--- config.mk ---
export PLATFORM = ihp-sg13g2
export DESIGN_NAME = x_micro_sequencer_loader_flat
export DESIGN_NICKNAME = d
export VERILOG_FILES = /design/src/rtl/x_micro_sequencer_loader_if.sv /design/src/rtl/x_micro_sequencer_loader.sv /design/src/flat_wrapper.sv
export SDC_FILE = /design/constraint.sdc
export NUM_CORES = 1
export LEC_CHECK = 0
export BUFFER_PORTS_ARGS = -buffer_cell sg13g2_buf_4
export CORE_MARGIN = 22
export CORE_UTILIZATION = 50
export CTS_BUF_LIST = sg13g2_buf_8
export DETAILED_ROUTE_END_ITERATION = 16
export PLACE_DENSITY = 0.77
export SLEW_MARGIN = 20
export SYNTH_ARGS = -nofsm -noshare
export SYNTH_HDL_FRONTEND = slang
export SYNTH_SLANG_ARGS = --single-unit
--- constraint.sdc ---
create_clock -name i_clk -period 1.9 [get_ports i_clk]
set_clock_uncertainty 0.2 [all_clocks]
set_input_delay 0.285 -clock i_clk [delete_from_list [all_inputs] [get_ports i_clk]]
set_output_delay 0.285 -clock i_clk [all_outputs]
set_load 0.03 [all_outputs]
--- src/rtl/x_micro_sequencer_loader_if.sv ---
// Bus bundle between the host-command loader and its neighbours: UART rx/tx byte
// streams plus the sequencer's program write port, busy flag and start pulse.
interface x_micro_sequencer_loader_if;
  logic        i_rx_valid;
  logic [7:0]  i_rx_data;
  logic        o_rx_ready;
  logic        o_tx_valid;
  logic [7:0]  o_tx_data;
  logic        i_tx_ready;
  logic        i_busy;
  logic        o_wen;
  logic [3:0]  o_wcmd;
  logic [35:0] o_wdata;
  logic [8:0]  o_waddr;
  logic        o_start;

  modport master (
    input  i_rx_valid, i_rx_data, i_tx_ready, i_busy,
    output o_rx_ready, o_tx_valid, o_tx_data, o_wen, o_wcmd, o_wdata, o_waddr, o_start
  );

  modport slave (
    output i_rx_valid, i_rx_data, i_tx_ready, i_busy,
    input  o_rx_ready, o_tx_valid, o_tx_data, o_wen, o_wcmd, o_wdata, o_waddr, o_start
  );
endinterface

--- src/rtl/x_micro_sequencer_loader.sv ---
// Host-command parser: turns a UART byte stream into program-RAM writes, start
// requests and status queries, answering each command with one response byte.
module x_micro_sequencer_loader #(
  parameter int unsigned TIMEOUT  = 1000000,
  parameter logic [7:0]  ACK_BYTE = 8'h06,
  parameter logic [7:0]  NAK_BYTE = 8'h15
) (
  input logic i_clk,
  input logic i_rst,
  x_micro_sequencer_loader_if.master bus
);

  localparam int unsigned TW = (TIMEOUT > 32'd0) ? $clog2(TIMEOUT + 32'd1) : 1;

  typedef enum logic [2:0] {
    S_IDLE = 3'd0,
    S_ADDR = 3'd1,
    S_DATA = 3'd2,
    S_EXEC = 3'd3,
    S_RESP = 3'd4
  } state_t;

  state_t         r_state;
  logic [2:0]     r_cnt;
  logic           r_is_write;
  logic           r_oor;
  logic [39:0]    r_word;
  logic [8:0]     r_waddr;
  logic [TW-1:0]  r_tmo;
  logic           r_rx_ready;
  logic           r_tx_valid;
  logic [7:0]     r_tx_data;

  logic w_acc;
  logic w_exec_ok;
  logic w_tmo_hit;

  assign w_acc     = bus.i_rx_valid & r_rx_ready;
  // Busy is judged in the EXEC cycle itself, so the strobes gate on it directly.
  assign w_exec_ok = (r_state == S_EXEC) & ~bus.i_busy & (~r_is_write | ~r_oor);
  assign w_tmo_hit = (TIMEOUT != 32'd0) && (r_tmo == TW'(TIMEOUT - 32'd1));

  assign bus.o_rx_ready = r_rx_ready;
  assign bus.o_tx_valid = r_tx_valid;
  assign bus.o_tx_data  = r_tx_data;
  assign bus.o_wen      = w_exec_ok & r_is_write;
  assign bus.o_start    = w_exec_ok & ~r_is_write;
  assign bus.o_waddr    = r_waddr;
  assign bus.o_wcmd     = r_word[3:0];
  assign bus.o_wdata    = r_word[39:4];

  always_ff @(posedge i_clk) begin
    if (i_rst) begin
      r_state    <= S_IDLE;
      r_cnt      <= 3'd0;
      r_is_write <= 1'b0;
      r_oor      <= 1'b0;
      r_word     <= 40'd0;
      r_waddr    <= 9'd0;
      r_tmo      <= '0;
      r_rx_ready <= 1'b1;
      r_tx_valid <= 1'b0;
      r_tx_data  <= 8'd0;
    end else begin
      case (r_state)
        S_IDLE: begin
          r_tmo <= '0;
          if (w_acc) begin
            case (bus.i_rx_data)
              8'h01: begin
                r_state    <= S_ADDR;
                r_is_write <= 1'b1;
                r_oor      <= 1'b0;
                r_cnt      <= 3'd0;
              end
              8'h02: begin
                r_state    <= S_EXEC;
                r_is_write <= 1'b0;
                r_rx_ready <= 1'b0;
              end
              8'h03: begin
                r_state    <= S_RESP;
                r_tx_data  <= {7'd0, bus.i_busy};
                r_tx_valid <= 1'b1;
                r_rx_ready <= 1'b0;
              end
              default: begin
                r_state    <= S_RESP;
                r_tx_data  <= NAK_BYTE;
                r_tx_valid <= 1'b1;
                r_rx_ready <= 1'b0;
              end
            endcase
          end
        end
        S_ADDR: begin
          if (w_acc) begin
            r_tmo <= '0;
            if (r_cnt == 3'd0) begin
              r_waddr[7:0] <= bus.i_rx_data;
              r_cnt        <= 3'd1;
            end else begin
              r_waddr[8] <= bus.i_rx_data[0];
              r_oor      <= |bus.i_rx_data[7:1];
              r_cnt      <= 3'd0;
              r_state    <= S_DATA;
            end
          end else if (w_tmo_hit) begin
            r_state <= S_IDLE;
            r_tmo   <= '0;
          end else begin
            r_tmo <= r_tmo + TW'(1);
          end
        end
        S_DATA: begin
          if (w_acc) begin
            r_tmo  <= '0;
            // Bytes arrive LSB first, so shifting down leaves byte 0 at the bottom.
            r_word <= {bus.i_rx_data, r_word[39:8]};
            if (r_cnt == 3'd4) begin
              r_state    <= S_EXEC;
              r_rx_ready <= 1'b0;
              r_cnt      <= 3'd0;
            end else begin
              r_cnt <= r_cnt + 3'd1;
            end
          end else if (w_tmo_hit) begin
            r_state <= S_IDLE;
            r_tmo   <= '0;
          end else begin
            r_tmo <= r_tmo + TW'(1);
          end
        end
        S_EXEC: begin
          r_state    <= S_RESP;
          r_tx_valid <= 1'b1;
          r_tx_data  <= w_exec_ok ? ACK_BYTE : NAK_BYTE;
        end
        S_RESP: begin
          if (bus.i_tx_ready) begin
            r_state    <= S_IDLE;
            r_tx_valid <= 1'b0;
            r_rx_ready <= 1'b1;
          end
        end
        default: begin
          r_state    <= S_IDLE;
          r_tx_valid <= 1'b0;
          r_rx_ready <= 1'b1;
        end
      endcase
    end
  end

endmodule

--- src/flat_wrapper.sv ---
// flat-port wrapper written by rule: the top's interface ports become plain ports
module x_micro_sequencer_loader_flat 
#(
  parameter int unsigned TIMEOUT  = 1000000,
  parameter logic [7:0]  ACK_BYTE = 8'h06,
  parameter logic [7:0]  NAK_BYTE = 8'h15
)
  (i_clk, i_rst, bus_i_rx_valid, bus_i_rx_data, bus_i_tx_ready, bus_i_busy, bus_o_rx_ready, bus_o_tx_valid, bus_o_tx_data, bus_o_wen, bus_o_wcmd, bus_o_wdata, bus_o_waddr, bus_o_start);
  x_micro_sequencer_loader_if bus_i ();
  input logic i_clk;
  input logic i_rst;
  input wire logic [$bits(bus_i.i_rx_valid)-1:0] bus_i_rx_valid;
  input wire logic [$bits(bus_i.i_rx_data)-1:0] bus_i_rx_data;
  input wire logic [$bits(bus_i.i_tx_ready)-1:0] bus_i_tx_ready;
  input wire logic [$bits(bus_i.i_busy)-1:0] bus_i_busy;
  output wire logic [$bits(bus_i.o_rx_ready)-1:0] bus_o_rx_ready;
  output wire logic [$bits(bus_i.o_tx_valid)-1:0] bus_o_tx_valid;
  output wire logic [$bits(bus_i.o_tx_data)-1:0] bus_o_tx_data;
  output wire logic [$bits(bus_i.o_wen)-1:0] bus_o_wen;
  output wire logic [$bits(bus_i.o_wcmd)-1:0] bus_o_wcmd;
  output wire logic [$bits(bus_i.o_wdata)-1:0] bus_o_wdata;
  output wire logic [$bits(bus_i.o_waddr)-1:0] bus_o_waddr;
  output wire logic [$bits(bus_i.o_start)-1:0] bus_o_start;
  assign bus_i.i_rx_valid = bus_i_rx_valid;
  assign bus_i.i_rx_data = bus_i_rx_data;
  assign bus_i.i_tx_ready = bus_i_tx_ready;
  assign bus_i.i_busy = bus_i_busy;
  assign bus_o_rx_ready = bus_i.o_rx_ready;
  assign bus_o_tx_valid = bus_i.o_tx_valid;
  assign bus_o_tx_data = bus_i.o_tx_data;
  assign bus_o_wen = bus_i.o_wen;
  assign bus_o_wcmd = bus_i.o_wcmd;
  assign bus_o_wdata = bus_i.o_wdata;
  assign bus_o_waddr = bus_i.o_waddr;
  assign bus_o_start = bus_i.o_start;
  x_micro_sequencer_loader #(.TIMEOUT(TIMEOUT), .ACK_BYTE(ACK_BYTE), .NAK_BYTE(NAK_BYTE)) u_core (.i_clk(i_clk), .i_rst(i_rst), .bus(bus_i));
endmodule
== Word level (Yosys, flattened, before mapping) ==
Cells that the tools add are included.
Storage, ports and cells
  word-level logic and storage cells: 105
  input bits: 13
  flip-flop bits (word level): 87
  output and inout port bits: 61
Operators by class
  multiplexer cells: 39
  reduce and logical (&&, ||, !) cells: 21
  $add $sub $neg: 2
  equal/unequal tests: 20
  bitwise gates (word level): 12
Operators by type and width (number)
  $mux W20: 2
  $pmux W20 S2: 1
  $mux W3: 12
  $pmux W8 S2: 2
  $add A20 B1 Y20 const B: 1
  $eq A20 B20 Y1 const B: 1
  $eq A8 B2 Y1 const B: 2
  $pmux W3 S5: 1
  $mux W1: 13
  $reduce_and A3 Y1: 4
  $ne A2 B1 Y1 const B: 5
  $reduce_and A5 Y1: 2
  $pmux W3 S3: 1
  $eq A8 B1 Y1 const B: 1
  $mux W8: 1
  $ne A2 B2 Y1 const B: 4
  $pmux W1 S4: 2
  $reduce_and A4 Y1: 2
  $reduce_bool A2 Y1: 4
  $reduce_or A7 Y1: 1
  $eq A3 B2 Y1 const B: 2
  $eq A3 B3 Y1 const B: 2
  $logic_not A3 Y1: 2
  $ne A3 B3 Y1 const B: 2
  12 further kinds: 24

== Depth between registers and ports, before layout ==
Gate-level depths: netlist of run 1.
  word-level depth: 5
  depth in mapped cells: 7
  gate-level depth less buffers: 5

== Worst setup path after synthesis of run 1 ==
No wires, ideal clock.
  path type: input to register
  start point: input port bus_i_rx_data[7]
  end point: register u_core.r_oor
  required time: 1.574 ns
  data arrival time: 1.055 ns
  setup time: 0.126 ns
  stages: 5
  buffers on the path: 0
  setup slack: 0.519 ns
  cells stage by stage: nor4_2 nand4_1 a221oi_1 nand2b_1 a21oi_2
On the way
  cells in the longest elaborated chain, start to end: 4
  elaborated cells between the ends (all ways): 7
  classes of those cells: eq/ne: 2; mux: 3; reduce/logical: 2
RTL lines
  start: declaration: line flat_wrapper.sv:13  | input wire logic [$bits(bus_i.i_rx_data)-1:0] bus_i_rx_data;
  $reduce_or A7 Y1: line x_micro_sequencer_loader.sv:104  | r_oor <= |bus.i_rx_data[7:1];
  $mux W1: line x_micro_sequencer_loader.sv:99  | if (r_cnt == 3'd0) begin
  $mux W1: line x_micro_sequencer_loader.sv:97  | if (w_acc) begin
  $pmux W1 S2: line x_micro_sequencer_loader.sv:65  | case (r_state)
  end signal: assignment: line x_micro_sequencer_loader.sv:104
  end: declaration: line x_micro_sequencer_loader.sv:26  | logic r_oor;
Parallel ways exist; a longest one is shown, timed or not. The select of a mux whose other input is x is not followed.
A chain may end at the register's enable or synchronous reset.

== Final worst setup path of run 1 ==
  start point: register u_core.r_state[1]
  end point: output port bus_o_start
On the way
  cells in the longest elaborated chain, start to end: 4
RTL lines
  start: declaration: line x_micro_sequencer_loader.sv:23  | state_t r_state;
  start signal: assignment: line x_micro_sequencer_loader.sv:54  | r_state <= S_IDLE;
  start signal: assignment: line x_micro_sequencer_loader.sv:71  | r_state <= S_ADDR;
  start signal: assignment: line x_micro_sequencer_loader.sv:77  | r_state <= S_EXEC;
  $eq A3 B2 Y1: line x_micro_sequencer_loader.sv:40  | assign w_exec_ok = (r_state == S_EXEC) & ~bus.i_busy & (~r_is_write | ~r_oor);
  $and A1 B1 Y1 (2 in a row): line x_micro_sequencer_loader.sv:40
  $and A1 B1 Y1: line x_micro_sequencer_loader.sv:47  | assign bus.o_start = w_exec_ok & ~r_is_write;
  end: declaration: line flat_wrapper.sv:23  | output wire logic [$bits(bus_i.o_start)-1:0] bus_o_start;
No other way between the ends.

==> results of run 1 <==
[how the worst max path moves through the flow]
stage	from	end	slack, ns	cells past startpoint
floorplan	bus_i_rx_data[7]	u_core.r_oor	0.52	5
global placement	bus_i_rx_data[7]	u_core.r_oor	0.31	6
detailed placement	bus_i_rx_data[7]	u_core.bus.o_rx_ready	0.25	6
CTS	u_core.r_state[1]	bus_o_start	0.13	6
global route	u_core.r_state[1]	bus_o_start	0.02	6
finish	u_core.r_state[1]	bus_o_start	0.14	6
[layout make-up]
class | count | area, sq um
clock buffers | 17 | 401.0
inverters | 12 | 65.32
flip-flops and latches | 83 | 4066
repair buffers | 105 | 1268
clock inverters | 13 | 70.76
multi-input cells | 353 | 3250
tie cells | 87 | 631.4
fillers | 768 | 5227
[logic make-up after synthesis]
logic type	count (synthesis)	share of synthesized area [%]
XOR/XNOR	16	3.008
flip-flops	83	52.66
AND/OR/NAND/NOR	242	26.86
AO/OA/AOI/OAI	93	11.75
buffers and inverters	51	5.075
multiplexers	2	0.4699
other	2	0.1880
[stage by stage]
| step | setup slack (ns) | utilization [%] | cell area, sq um |
|---|---|---|---|
| after detailed placement | 0.2508 | 61.95 | 9281 |
| after global routing | 0.01507 | 65.10 | 9752 |
| after floorplan | 0.5186 | - | 8339 |
| after CTS | 0.1337 | 65.10 | 9752 |
| final | 0.1377 | 65.10 | 9752 |
| after global placement | 0.3074 | 61.95 | 9281 |
[synth_stat cells (all sizes together)]
cell type  instances
or4                1
dfrbpq            83
nand3             16
mux2               2
a21oi             67
nor2b              7
tiehi              1
nor3              15
nand4             17
nand2b            10
xor2              10
and3               1
nor4              10
and2               7
o21ai             14
or2                3
nand3b             4
a221oi             4
a22oi              2
tielo              1
inv               12
and4               1
nand2            122
nor2              26
a21o               6
xnor2              6
or3                2
buf               39
[cell usage in the layout (no fill, tap or decap)]
| cell type | n |
|---|---|
| tiehi | 83 |
| and3_1 | 1 |
| and2_1 | 7 |
| nand2b_1 | 10 |
| a22oi_1 | 2 |
| or4_1 | 1 |
| xnor2_1 | 6 |
| dfrbpq_1 | 83 |
| a221oi_1 | 4 |
| buf_1 | 33 |
| a21oi_1 | 64 |
| a21o_1 | 6 |
| inv_1 | 25 |
| nand2_1 | 122 |
| buf_4 | 69 |
| nand3_1 | 16 |
| nor3_2 | 3 |
| or3_1 | 2 |
| nor4_2 | 3 |
| nor4_1 | 7 |
| or2_1 | 3 |
| nor3_1 | 12 |
| buf_8 | 17 |
| nor2_2 | 2 |
| nor2_1 | 24 |
| o21ai_1 | 14 |
| nand4_1 | 17 |
| nand3b_1 | 4 |
| buf_2 | 3 |
| mux2_1 | 2 |
| tielo | 4 |
| a21oi_2 | 3 |
| and4_1 | 1 |
| nor2b_1 | 7 |
| xor2_1 | 10 |
[report_power, final]
group	switching [mW]	internal (mW)	total [mW]
registers	0.0485	2.48	2.53
clock network	0.454	0.671	1.13
logic	0.402	0.239	0.641
[registers in the layout, summed over array words and instances, names as in the netlist, 3 cells and up]
signal / cells
u_core.r_tmo: 20
u_core.r_cnt: 3
u_core.r_word: 40
u_core.r_state: 3
u_core.bus.o_tx_data: 4
u_core.bus.o_waddr: 9
[per-layer routing]
| layer | wire length, um | track usage, % | vias to the layer above |
|---|---|---|---|
| Metal4 | 359 | 0 | 0 |
| Metal2 | 7570 | 17.90 | 1645 |
| Metal5 | 0 | 0 | - |
| Metal3 | 6586 | 11.48 | 82 |
| Metal1 | - | - | 1983 |
==> summary.md, run 1 <==
| Metric | Value |
|---|---|
| Static leakage | `377.6 nW` |
| Largest cells by area after synthesis | `dfrbpq_1 (53%), nand2_1 (11%), a21oi_1 (7.5%), nand4_1 (2.4%), buf_1 (2.3%)` |
| All-Layer GR Usage | `7.161%` |
| Post-synthesis sequential area ratio | `52.66%` |
| Fin crit share | `92.75%` |
| Clock Sinks | `83` |
| Cell taking the most area after synthesis | `dfrbpq_1` |
| Mean Syn Cell Area | `15.79 sq um` |
| Ordered cell list for the critical path | `buf_1 > nor2b_1 > nand2_1 > nor2b_1 > nor2b_1 > buf_4` |
| CP Data Arrival Time | `1.28 ns` |
| Failing checks | `max-fanout violations` |
| Max cap viols | `0` |
| Buffers and inverters on the worst path | `2` |
| Final ANT Viol Nets | `0` |
| Most used cell, CP | `nor2b_1` |
| Slew Limit Fails | `0` |
| Die height | `168.3 um` |
| Hold Path Cell Cnt | `2` |
| Clock-pin slew on the worst setup and hold paths | `0.03 ns` |
| VDD IR max | `8133 uV` |
| Post-DP HPWL | `11.60 mm` |
| Required time of the critical path | `1.41 ns` |
| Die X | `168.3 um` |
| Worst Tran Pin Value | `0.3566 ns` |
| Delay-heaviest family, CP | `simple AND/OR/NAND/NOR gates` |
| # port buffers | `69` |
| # hold bufs at CTS | `0` |
| Core area | `0.01498 sq mm` |
| Die area | `0.02832 sq mm` |
| TAP cells | `0` |
| Area Growth Syn to Fin | `26.29%` |
| 1st-iter DRT viols | `157` |
| Htree depth | `4` |
| R2R cell count | `6` |
| Total CTS buffers | `17` |
| CTS resizes | `0` |
| Rows | `32` |
| First-pass GRT wire length | `23.61 mm` |
| Worst Hold End | `u_core.r_tmo[0]` |
| Gpl congestion | `0.5341` |
| Highest-delay cell along the critical path | `dfrbpq_1` |
| Flop and latch count out of synthesis | `83` |
| CP Capture Type | `primary output` |
| Root buf cell | `buf_8` |
| Synth warnings | `1` |
| Worst R2R End | `u_core.r_tmo[8]` |
| WL/cell | `21.67 um` |
| Tot Pwr | `4.297 mW` |
| Power per cell area | `440.6 mW/mm^2` |
| Ant diodes | `0` |
| Worst r2r src | `u_core.r_tmo[3]` |
| Via count | `3710` |
| Final Hold Viols | `0` |
| Mapped Cells | `489` |
| Top cell type's share of synthesized area | `52.66%` |
| Max-fanout violation count | `1` |
| Worst R2R Setup Slack | `0.27 ns` |
| Sum Neg Setup Slack | `0 ns` |
| TritonCTS clock tree | `built` |
| Fmax | `567.4 MHz` |
| Worst-Skew Late Latency | `0.22 ns` |
| Initial core utilization | `51.55%` |
| Via density | `5.537` |
| Synth unique cells | `34` |
| CP max FO | `6` |
| Post-Layout Cell Count | `670` |
| Synthesized area | `0.007722 sq mm` |
| Postcts setup bufs | `0` |
| Hold Startpoint | `i_rst` |
| I/O Pins | `74` |
| DRC | `0` |
| Largest net degree at the start of global routing | `17` |
| Hold crit path type | `input pin to register` |
| Tmin final | `1.762 ns` |
| Setup-failing EPs final | `0` |
| CP Class | `register to primary output` |
| Drt pass-1 iters | `4` |
| Remaining Overflow, GRT | `0` |
| Antenna violations before repair | `0` |
| Status | `finished, violations left` |
| Placed cell count | `640` |
| Share of cells above drive strength 1 | `14.93%` |
| Via count of the first global-routing pass | `3806` |
| Unrepaired setup endpoints after global routing | `no` |
| Final-stage net count | `672` |
| Slew headroom | `85.78%` |
| Startpoint types | `register` |
| Clk buf depth | `2` |
| CP max stage delay | `0.24 ns` |
| Routed wire length | `14.52 mm` |
| Worst hold slack | `0.02426 ns` |
Power figures use the tool's default switching activity.
==> run 2: changes to the inputs <==
--- a/config.mk
+++ b/config.mk
@@ -5,12 +5,14 @@
 export SDC_FILE = /design/constraint.sdc
 export NUM_CORES = 1
 export LEC_CHECK = 0
+export ABC_AREA = 1
 export BUFFER_PORTS_ARGS = -buffer_cell sg13g2_buf_4
+export CORE_ASPECT_RATIO = 2
 export CORE_MARGIN = 22
 export CORE_UTILIZATION = 50
-export CTS_BUF_LIST = sg13g2_buf_8
+export CTS_BUF_LIST = sg13g2_buf_16
 export DETAILED_ROUTE_END_ITERATION = 16
-export PLACE_DENSITY = 0.77
+export PLACE_DENSITY = 0.78
 export SLEW_MARGIN = 20
 export SYNTH_ARGS = -nofsm -noshare
 export SYNTH_HDL_FRONTEND = slang
==> summary.md, run 2 <==
| Metric | Value |
|---|---|
| Status | `finished, violations left` |
| Failing checks | `max-fanout violations` |
| Drt pass-1 iters | `4 (unchanged)` |
| Reg with most FFs | `u_core.r_word` |
| Rows | `44 (+38%)` |
| Synthesized area | `0.007196 sq mm (-6.8%)` |
| Post-synthesis sequential area ratio | `56.51% (+3.9 points)` |
| Synth unique cells | `23 (-32%)` |
| Sum Neg Setup Slack | `0 ns (unchanged)` |
| Commonest cells in the netlist | `dfrbpq_1 (83), inv_1 (82), a21oi_1 (76)` |
| Routed wire length | `15.15 mm (+4.4%)` |
| Slew headroom | `88.04% (+2.3 points)` |
| Via density | `5.439 (-1.8%)` |
| Via count | `3666 (-1.2%)` |
| Max-fanout violation count | `1 (unchanged)` |
| CP max stage delay | `0.29 ns (+0.05 ns)` |
| Final Hold Viols | `0 (unchanged)` |
| Worst Tran Pin Value | `0.2999 ns (-0.05671 ns)` |
| All-Layer GR Usage | `7.847% (+0.69 points)` |
| Total CTS buffers | `17 (unchanged)` |
| # port buffers | `69 (unchanged)` |
| 1st-iter DRT viols | `220 (+40%)` |
| CP Capture Type | `register` |
| Via count of the first global-routing pass | `3485 (-8.4%)` |
| Ordered cell list for the critical path | `nand2_2 > inv_1 > nand4_1 > nor3_2 > nand4_1 > nor3_2 > nand3_1 > nor2b_1 > nor2_2` |
| Core area | `0.01405 sq mm (-6.2%)` |
| Primary FF master, synth | `dfrbpq_1` |
| Fin crit share | `89.89% (-2.9 points)` |
| Ant diodes | `0 (unchanged)` |
| Worst R2R Setup Slack | `0.19 ns (-0.08 ns)` |
| Initial core utilization | `51.21% (-0.34 points)` |
| Critical Path Start | `u_core.r_tmo[6]` |
| CTS resizes | `0 (unchanged)` |
| Die area | `0.02753 sq mm (-2.8%)` |
| Share of cells above drive strength 1 | `14.69% (-0.24 points)` |
| Most frequent cells in the layout | `inv_1 (95), dfrbpq_1 (83), tiehi (83)` |
| Clock-pin slew on the worst setup and hold paths | `0.02 ns (about the same)` |
| Remaining Overflow, GRT | `0 (unchanged)` |
| VDD IR max | `6026 uV (-26%)` |
| Fmax | `585.5 MHz (+3.2%)` |
| Hold crit path type | `input pin to register` |
| Most common cell after layout, fill and taps aside | `inv_1` |
| Gpl congestion | `0.5268 (-1.4%)` |
| Unrepaired setup endpoints after global routing | `no` |
| First-pass GRT wire length | `23.23 mm (-1.6%)` |
| Highest-delay cell along the critical path | `nand4_1` |
| Largest register FFs | `40 (unchanged)` |
| Post-DP HPWL | `12.23 mm (+5.5%)` |
| Tmin final | `1.708 ns (-0.05431 ns)` |
| DRC | `0 (unchanged)` |
| Final-stage net count | `676 (+0.60%)` |
| Antenna violations before repair | `0 (unchanged)` |
| Die height | `213.7 um (+27%)` |
| Placed Area | `0.008952 sq mm (-3.5%)` |
| Synth warnings | `1 (unchanged)` |
| WL/cell | `22.47 um (+3.7%)` |
| Slew Limit Fails | `0 (unchanged)` |
| Htree depth | `4 (unchanged)` |
| Final ANT Viol Nets | `0 (unchanged)` |
| Largest cells by area after synthesis | `dfrbpq_1 (57%), a21oi_1 (9.6%), o21ai_1 (7.7%), inv_1 (6.2%), nand2_1 (4.7%)` |
| Startpoint types | `register` |
| I/O Pins | `74 (unchanged)` |
| Mean Syn Cell Area | `15.21 sq um (-3.7%)` |
| Required time of the critical path | `1.79 ns (+0.38 ns)` |
| Top cell type's share of synthesized area | `56.51% (+3.9 points)` |
| Hold Startpoint | `bus_i_rx_data[2]` |
| Clk buf depth | `2 (unchanged)` |
| Largest net degree at the start of global routing | `17 (unchanged)` |
| End-of-flow core utilization | `69.71% (+4.6 points)` |
| Clock Sinks | `83 (unchanged)` |
| Worst r2r src | `u_core.r_tmo[6]` |
| # hold bufs at CTS | `0 (unchanged)` |
| Most frequent cell after synthesis | `dfrbpq_1` |
| Die X | `128.8 um (-23%)` |
| Postcts setup bufs | `0 (unchanged)` |
| Setup-failing EPs final | `0 (unchanged)` |
| Flop and latch count out of synthesis | `83 (unchanged)` |
| CP Class | `register to register` |
| Max cap viols | `0 (unchanged)` |
| Worst-Skew Late Latency | `0.22 ns (about the same)` |
| Static leakage | `328.0 nW (-13%)` |
| TAP cells | `0 (unchanged)` |
| TritonCTS clock tree | `built` |
| Mapped Cells | `473 (-3.3%)` |
| CP Data Arrival Time | `1.60 ns (+0.32 ns)` |
| Finished Cell Area | `0.009794 sq mm (+0.43%)` |
| Power per cell area | `555.9 mW/mm^2 (+26%)` |
| Root buf cell | `buf_16` |
| Area Growth Syn to Fin | `36.11%` |
| Cell taking the most area after synthesis | `dfrbpq_1` |
| CP max FO | `4 (-2)` |
[run 2: cell types whose count changed in the layout (fill, tap and decap cells not counted), moves of 10 or more]
cell | previous run | this run
buf_16 | 0 | 17
xor2_1 | 10 | 0
o21ai_1 | 14 | 61
nand2_1 | 122 | 47
buf_8 | 17 | 0
nor2_1 | 24 | 34
nand4_1 | 17 | 7
a21oi_1 | 64 | 76
inv_1 | 25 | 95
[run 2: area by class of cell]
type                       count  area, sq um
clock inverter                13        70.76
timing repair buffer         106         1285
tie                           87        631.4
inverter                      83        453.6
sequential                    83         4066
fill                         688         4257
multi-input combinational    285         2517
clock buffer                  17        771.1
[run 2: metal layers]
layer / up-vias / wire (um) / global-route usage, %
Metal5: - / 0 / 0
Metal4: 0 / 799 / 0.4768
Metal3: 129 / 5415 / 9.480
Metal2: 1604 / 8933 / 23.04
Metal1: 1933 / - / -
[run 2: kinds of logic after synthesis]
family                 Yosys count  synth area share [%]
flip-flops                      83                 56.51
other                            2                0.2017
AO/OA/AOI/OAI                  142                 18.20
AND/OR/NAND/NOR                143                 16.77
buffers and inverters          103                 8.321
[run 2: through the flow]
step	total power [mW]	hold WS [ns]	instances	worst slack, ns
after floorplan	3.227	0.06669	558	0.4190
after global placement	3.550	0.07927	644	0.2350
after detailed placement	3.573	0.08346	644	0.1855
after CTS	5.468	0.03316	674	0.1865
after global routing	5.636	0.03876	674	0.04635
final	5.445	0.04526	674	0.1920
[run 2: worst paths after layout]
kind,to,depth (start not counted)
min reg2reg,u_core.bus.o_waddr[8],2
min,u_core.r_word[34],3
max,u_core.r_tmo[19],9
max reg2reg,u_core.r_tmo[19],9
[run 2: power by group]
part,switching [mW],internal [mW]
Sequential,0.0836,2.59
Clock,0.573,1.31
Combinational,0.585,0.299
Total,1.24,4.20
[run 2: critical path, delay by kind of cell (launching register included)]
kind / cells / cell delay (ns)
and+or+nand+nor: 8 / 1.13
buffers and inverters: 1 / 0.04
DFF: 1 / 0.23
==> run 3: changes to the inputs <==
==> constraint.sdc (replaced) <==
create_clock -name i_clk -period 1.95 [get_ports i_clk]
set_clock_uncertainty 0.2 [all_clocks]
set_input_delay 0.2925 -clock i_clk [delete_from_list [all_inputs] [get_ports i_clk]]
set_output_delay 0.2925 -clock i_clk [all_outputs]
set_load 0.03 [all_outputs]
==> summary.md, run 3 (synthesis results as in run 2) <==
| Metric | Value |
|---|---|
| WL/cell | `22.60 um (+0.54%)` |
| Clk buf depth | `2 (unchanged)` |
| TritonCTS clock tree | `built` |
| Die height | `213.7 um (unchanged)` |
| Post-route setup slack | `0.2267 ns (+0.03465 ns)` |
| CP Class | `register to register` |
| Clock-pin slew on the worst setup and hold paths | `0.02 ns (about the same)` |
| Remaining Overflow, GRT | `0 (unchanged)` |
| Place WS | `0.2425 ns (+0.05692 ns)` |
| Antenna violations before repair | `0 (unchanged)` |
| Hold crit path type | `input pin to register` |
| Sequential share of power | `49.3% (about the same)` |
| Via count | `3607 (-1.6%)` |
| Fin crit share | `88.38% (-1.5 points)` |
| Clock power share | `34.6% (about the same)` |
| VDD IR max | `4486 uV (-26%)` |
| 1st-iter DRT viols | `211 (-4.1%)` |
| Slew headroom | `87.12% (-0.92 points)` |
| TAP cells | `0 (unchanged)` |
| Final Hold Viols | `0 (unchanged)` |
| Rows | `44 (unchanged)` |
| Most common cell after layout, fill and taps aside | `inv_1` |
| DRC | `0 (unchanged)` |
| Clock Sinks | `83 (unchanged)` |
| Gpl congestion | `0.5236 (-0.61%)` |
| Metal3 WL post-DR | `5.359 mm (-1.0%)` |
| Setup-failing EPs final | `0 (unchanged)` |
| Final-stage net count | `673 (-0.44%)` |
| Largest register FFs | `40 (unchanged)` |
| Power per cell area | `542.3 mW/mm^2 (-2.4%)` |
| # hold bufs at CTS | `0 (unchanged)` |
| Core area | `0.01405 sq mm (unchanged)` |
| CP Data Arrival Time | `1.62 ns (+0.02 ns)` |
| Fmax | `580.3 MHz (-0.89%)` |
| Worst R2R End | `u_core.r_tmo[19]` |
| Static leakage | `329.0 nW (+0.30%)` |
| Drt pass-1 iters | `4 (unchanged)` |
| Tmin final | `1.723 ns (+0.01535 ns)` |
| Die X | `128.8 um (unchanged)` |
| R2R cell count | `9 (unchanged)` |
| Initial core utilization | `51.21% (unchanged)` |
| Hold Startpoint | `i_rst` |
| Worst hold slack | `0.04657 ns (+0.001313 ns)` |
| CP Capture Type | `register` |
| # port buffers | `69 (unchanged)` |
| Root buf cell | `buf_16` |
| Reg with most FFs | `u_core.r_word` |
| Worst Hold End | `u_core.bus.o_tx_data[0]` |
| All-Layer GR Usage | `7.821% (-0.026 points)` |
| Failing checks | `max-fanout violations` |
| Finished Cell Area | `0.009763 sq mm (-0.31%)` |
| Max cap viols | `0 (unchanged)` |
| Tot Pwr | `5.295 mW (-2.8%)` |
| Slew Limit Fails | `0 (unchanged)` |
| Postcts setup bufs | `0 (unchanged)` |
| Ant diodes | `0 (unchanged)` |
| Area Growth Syn to Fin | `35.68%` |
| Startpoint types | `register` |
| Via count of the first global-routing pass | `3492 (+0.20%)` |
| Total CTS buffers | `17 (unchanged)` |
| Worst Tran Pin Value | `0.3230 ns (+0.02317 ns)` |
| CTS resizes | `0 (unchanged)` |
| Routed wire length | `15.16 mm (about the same)` |
| Max-fanout violation count | `1 (unchanged)` |
| Most frequent cells in the layout | `inv_1 (95), dfrbpq_1 (83), tiehi (83)` |
| Metal4 WL | `895 um (+12%)` |
| Share of cells above drive strength 1 | `14.90% (+0.21 points)` |
| Worst-Skew Late Latency | `0.21 ns (about the same)` |
| Combinational Power Share | `16.1% (about the same)` |
| Internal | `4.089 mW (-2.7%)` |
| Switching share of power | `22.76% (-0.048 points)` |
| Hold Path Cell Cnt | `2 (-1)` |
| Via density | `5.376 (-1.2%)` |
| I/O Pins | `74 (unchanged)` |
| Placed Area | `0.008921 sq mm (-0.34%)` |
| Worst r2r src | `u_core.r_tmo[1]` |
| Post-DP HPWL | `12.25 mm (+0.15%)` |
| CP max FO | `4 (unchanged)` |
| Worst R2R Setup Slack | `0.23 ns (+0.03 ns)` |
| Status | `finished, violations left` |
| Die area | `0.02753 sq mm (unchanged)` |
| Htree depth | `4 (unchanged)` |
| Largest net degree at the start of global routing | `17 (unchanged)` |
| Sum Neg Setup Slack | `0 ns (unchanged)` |
| Metal2 Wirelength | `8.907 mm (-0.29%)` |
| First-pass GRT wire length | `23.11 mm (-0.50%)` |
| Unrepaired setup endpoints after global routing | `no` |
| Required time of the critical path | `1.84 ns (+0.05 ns)` |
| Sw power | `1.205 mW (-3.0%)` |
| Final ANT Viol Nets | `0 (unchanged)` |
[run 3: per-layer routing]
metal   vias up  part of all wire [%]  global-route usage [%]
Metal5        -                     0                       0
Metal4        0                   5.9                  0.8173
Metal3      129                    35                   9.320
Metal2     1553                    59                   22.78
Metal1     1925                     -                       -
[run 3: power by group through the flow]
stage                     sequential [mW]  combinational, mW  clock (mW)
after floorplan                      2.69              0.452           0
after global placement               2.63              0.824           0
after detailed placement             2.63              0.845           0
after CTS                            2.61              0.849        1.85
after global routing                 2.62              0.948        1.91
final                                2.61              0.854        1.83
[run 3: worst max path at each step]
stage	start	end
after floorplan	u_core.bus.o_rx_ready	u_core.r_word[0]
after global placement	bus_i_rx_valid	u_core.r_tmo[17]
after detailed placement	bus_i_rx_valid	u_core.r_tmo[9]
after CTS	u_core.r_tmo[1]	u_core.r_tmo[19]
after global routing	u_core.r_tmo[7]	u_core.r_tmo[16]
final	u_core.r_tmo[1]	u_core.r_tmo[19]
[run 3: layout make-up]
class / instances / area (sq um)
Multi-Input combinational cell: 285 / 2517
Timing Repair Buffer: 103 / 1254
Inverter: 83 / 453.6
Clock buffer: 17 / 771.1
Clock inverter: 13 / 70.76
Fill cell: 693 / 4287
Sequential cell: 83 / 4066
Tie cell: 87 / 631.4
[run 3: worst max-delay path, stage by stage, from the launching register on]
cell,delay (ns)
dfrbpq_1,0.20
nand2_2,0.07
nor2_2,0.07
nand4_1,0.16
nor3_2,0.14
nand4_1,0.29
nor3_2,0.18
nand3_1,0.13
nor2b_1,0.11
nor2_2,0.05
[run 3: through the flow]
stage / util [%] / std cells
final: 69.49 / 671
after global routing: 69.49 / 671
after detailed placement: 63.49 / 641
after global placement: 63.49 / 641
after floorplan: - / 558
after CTS: 69.49 / 671
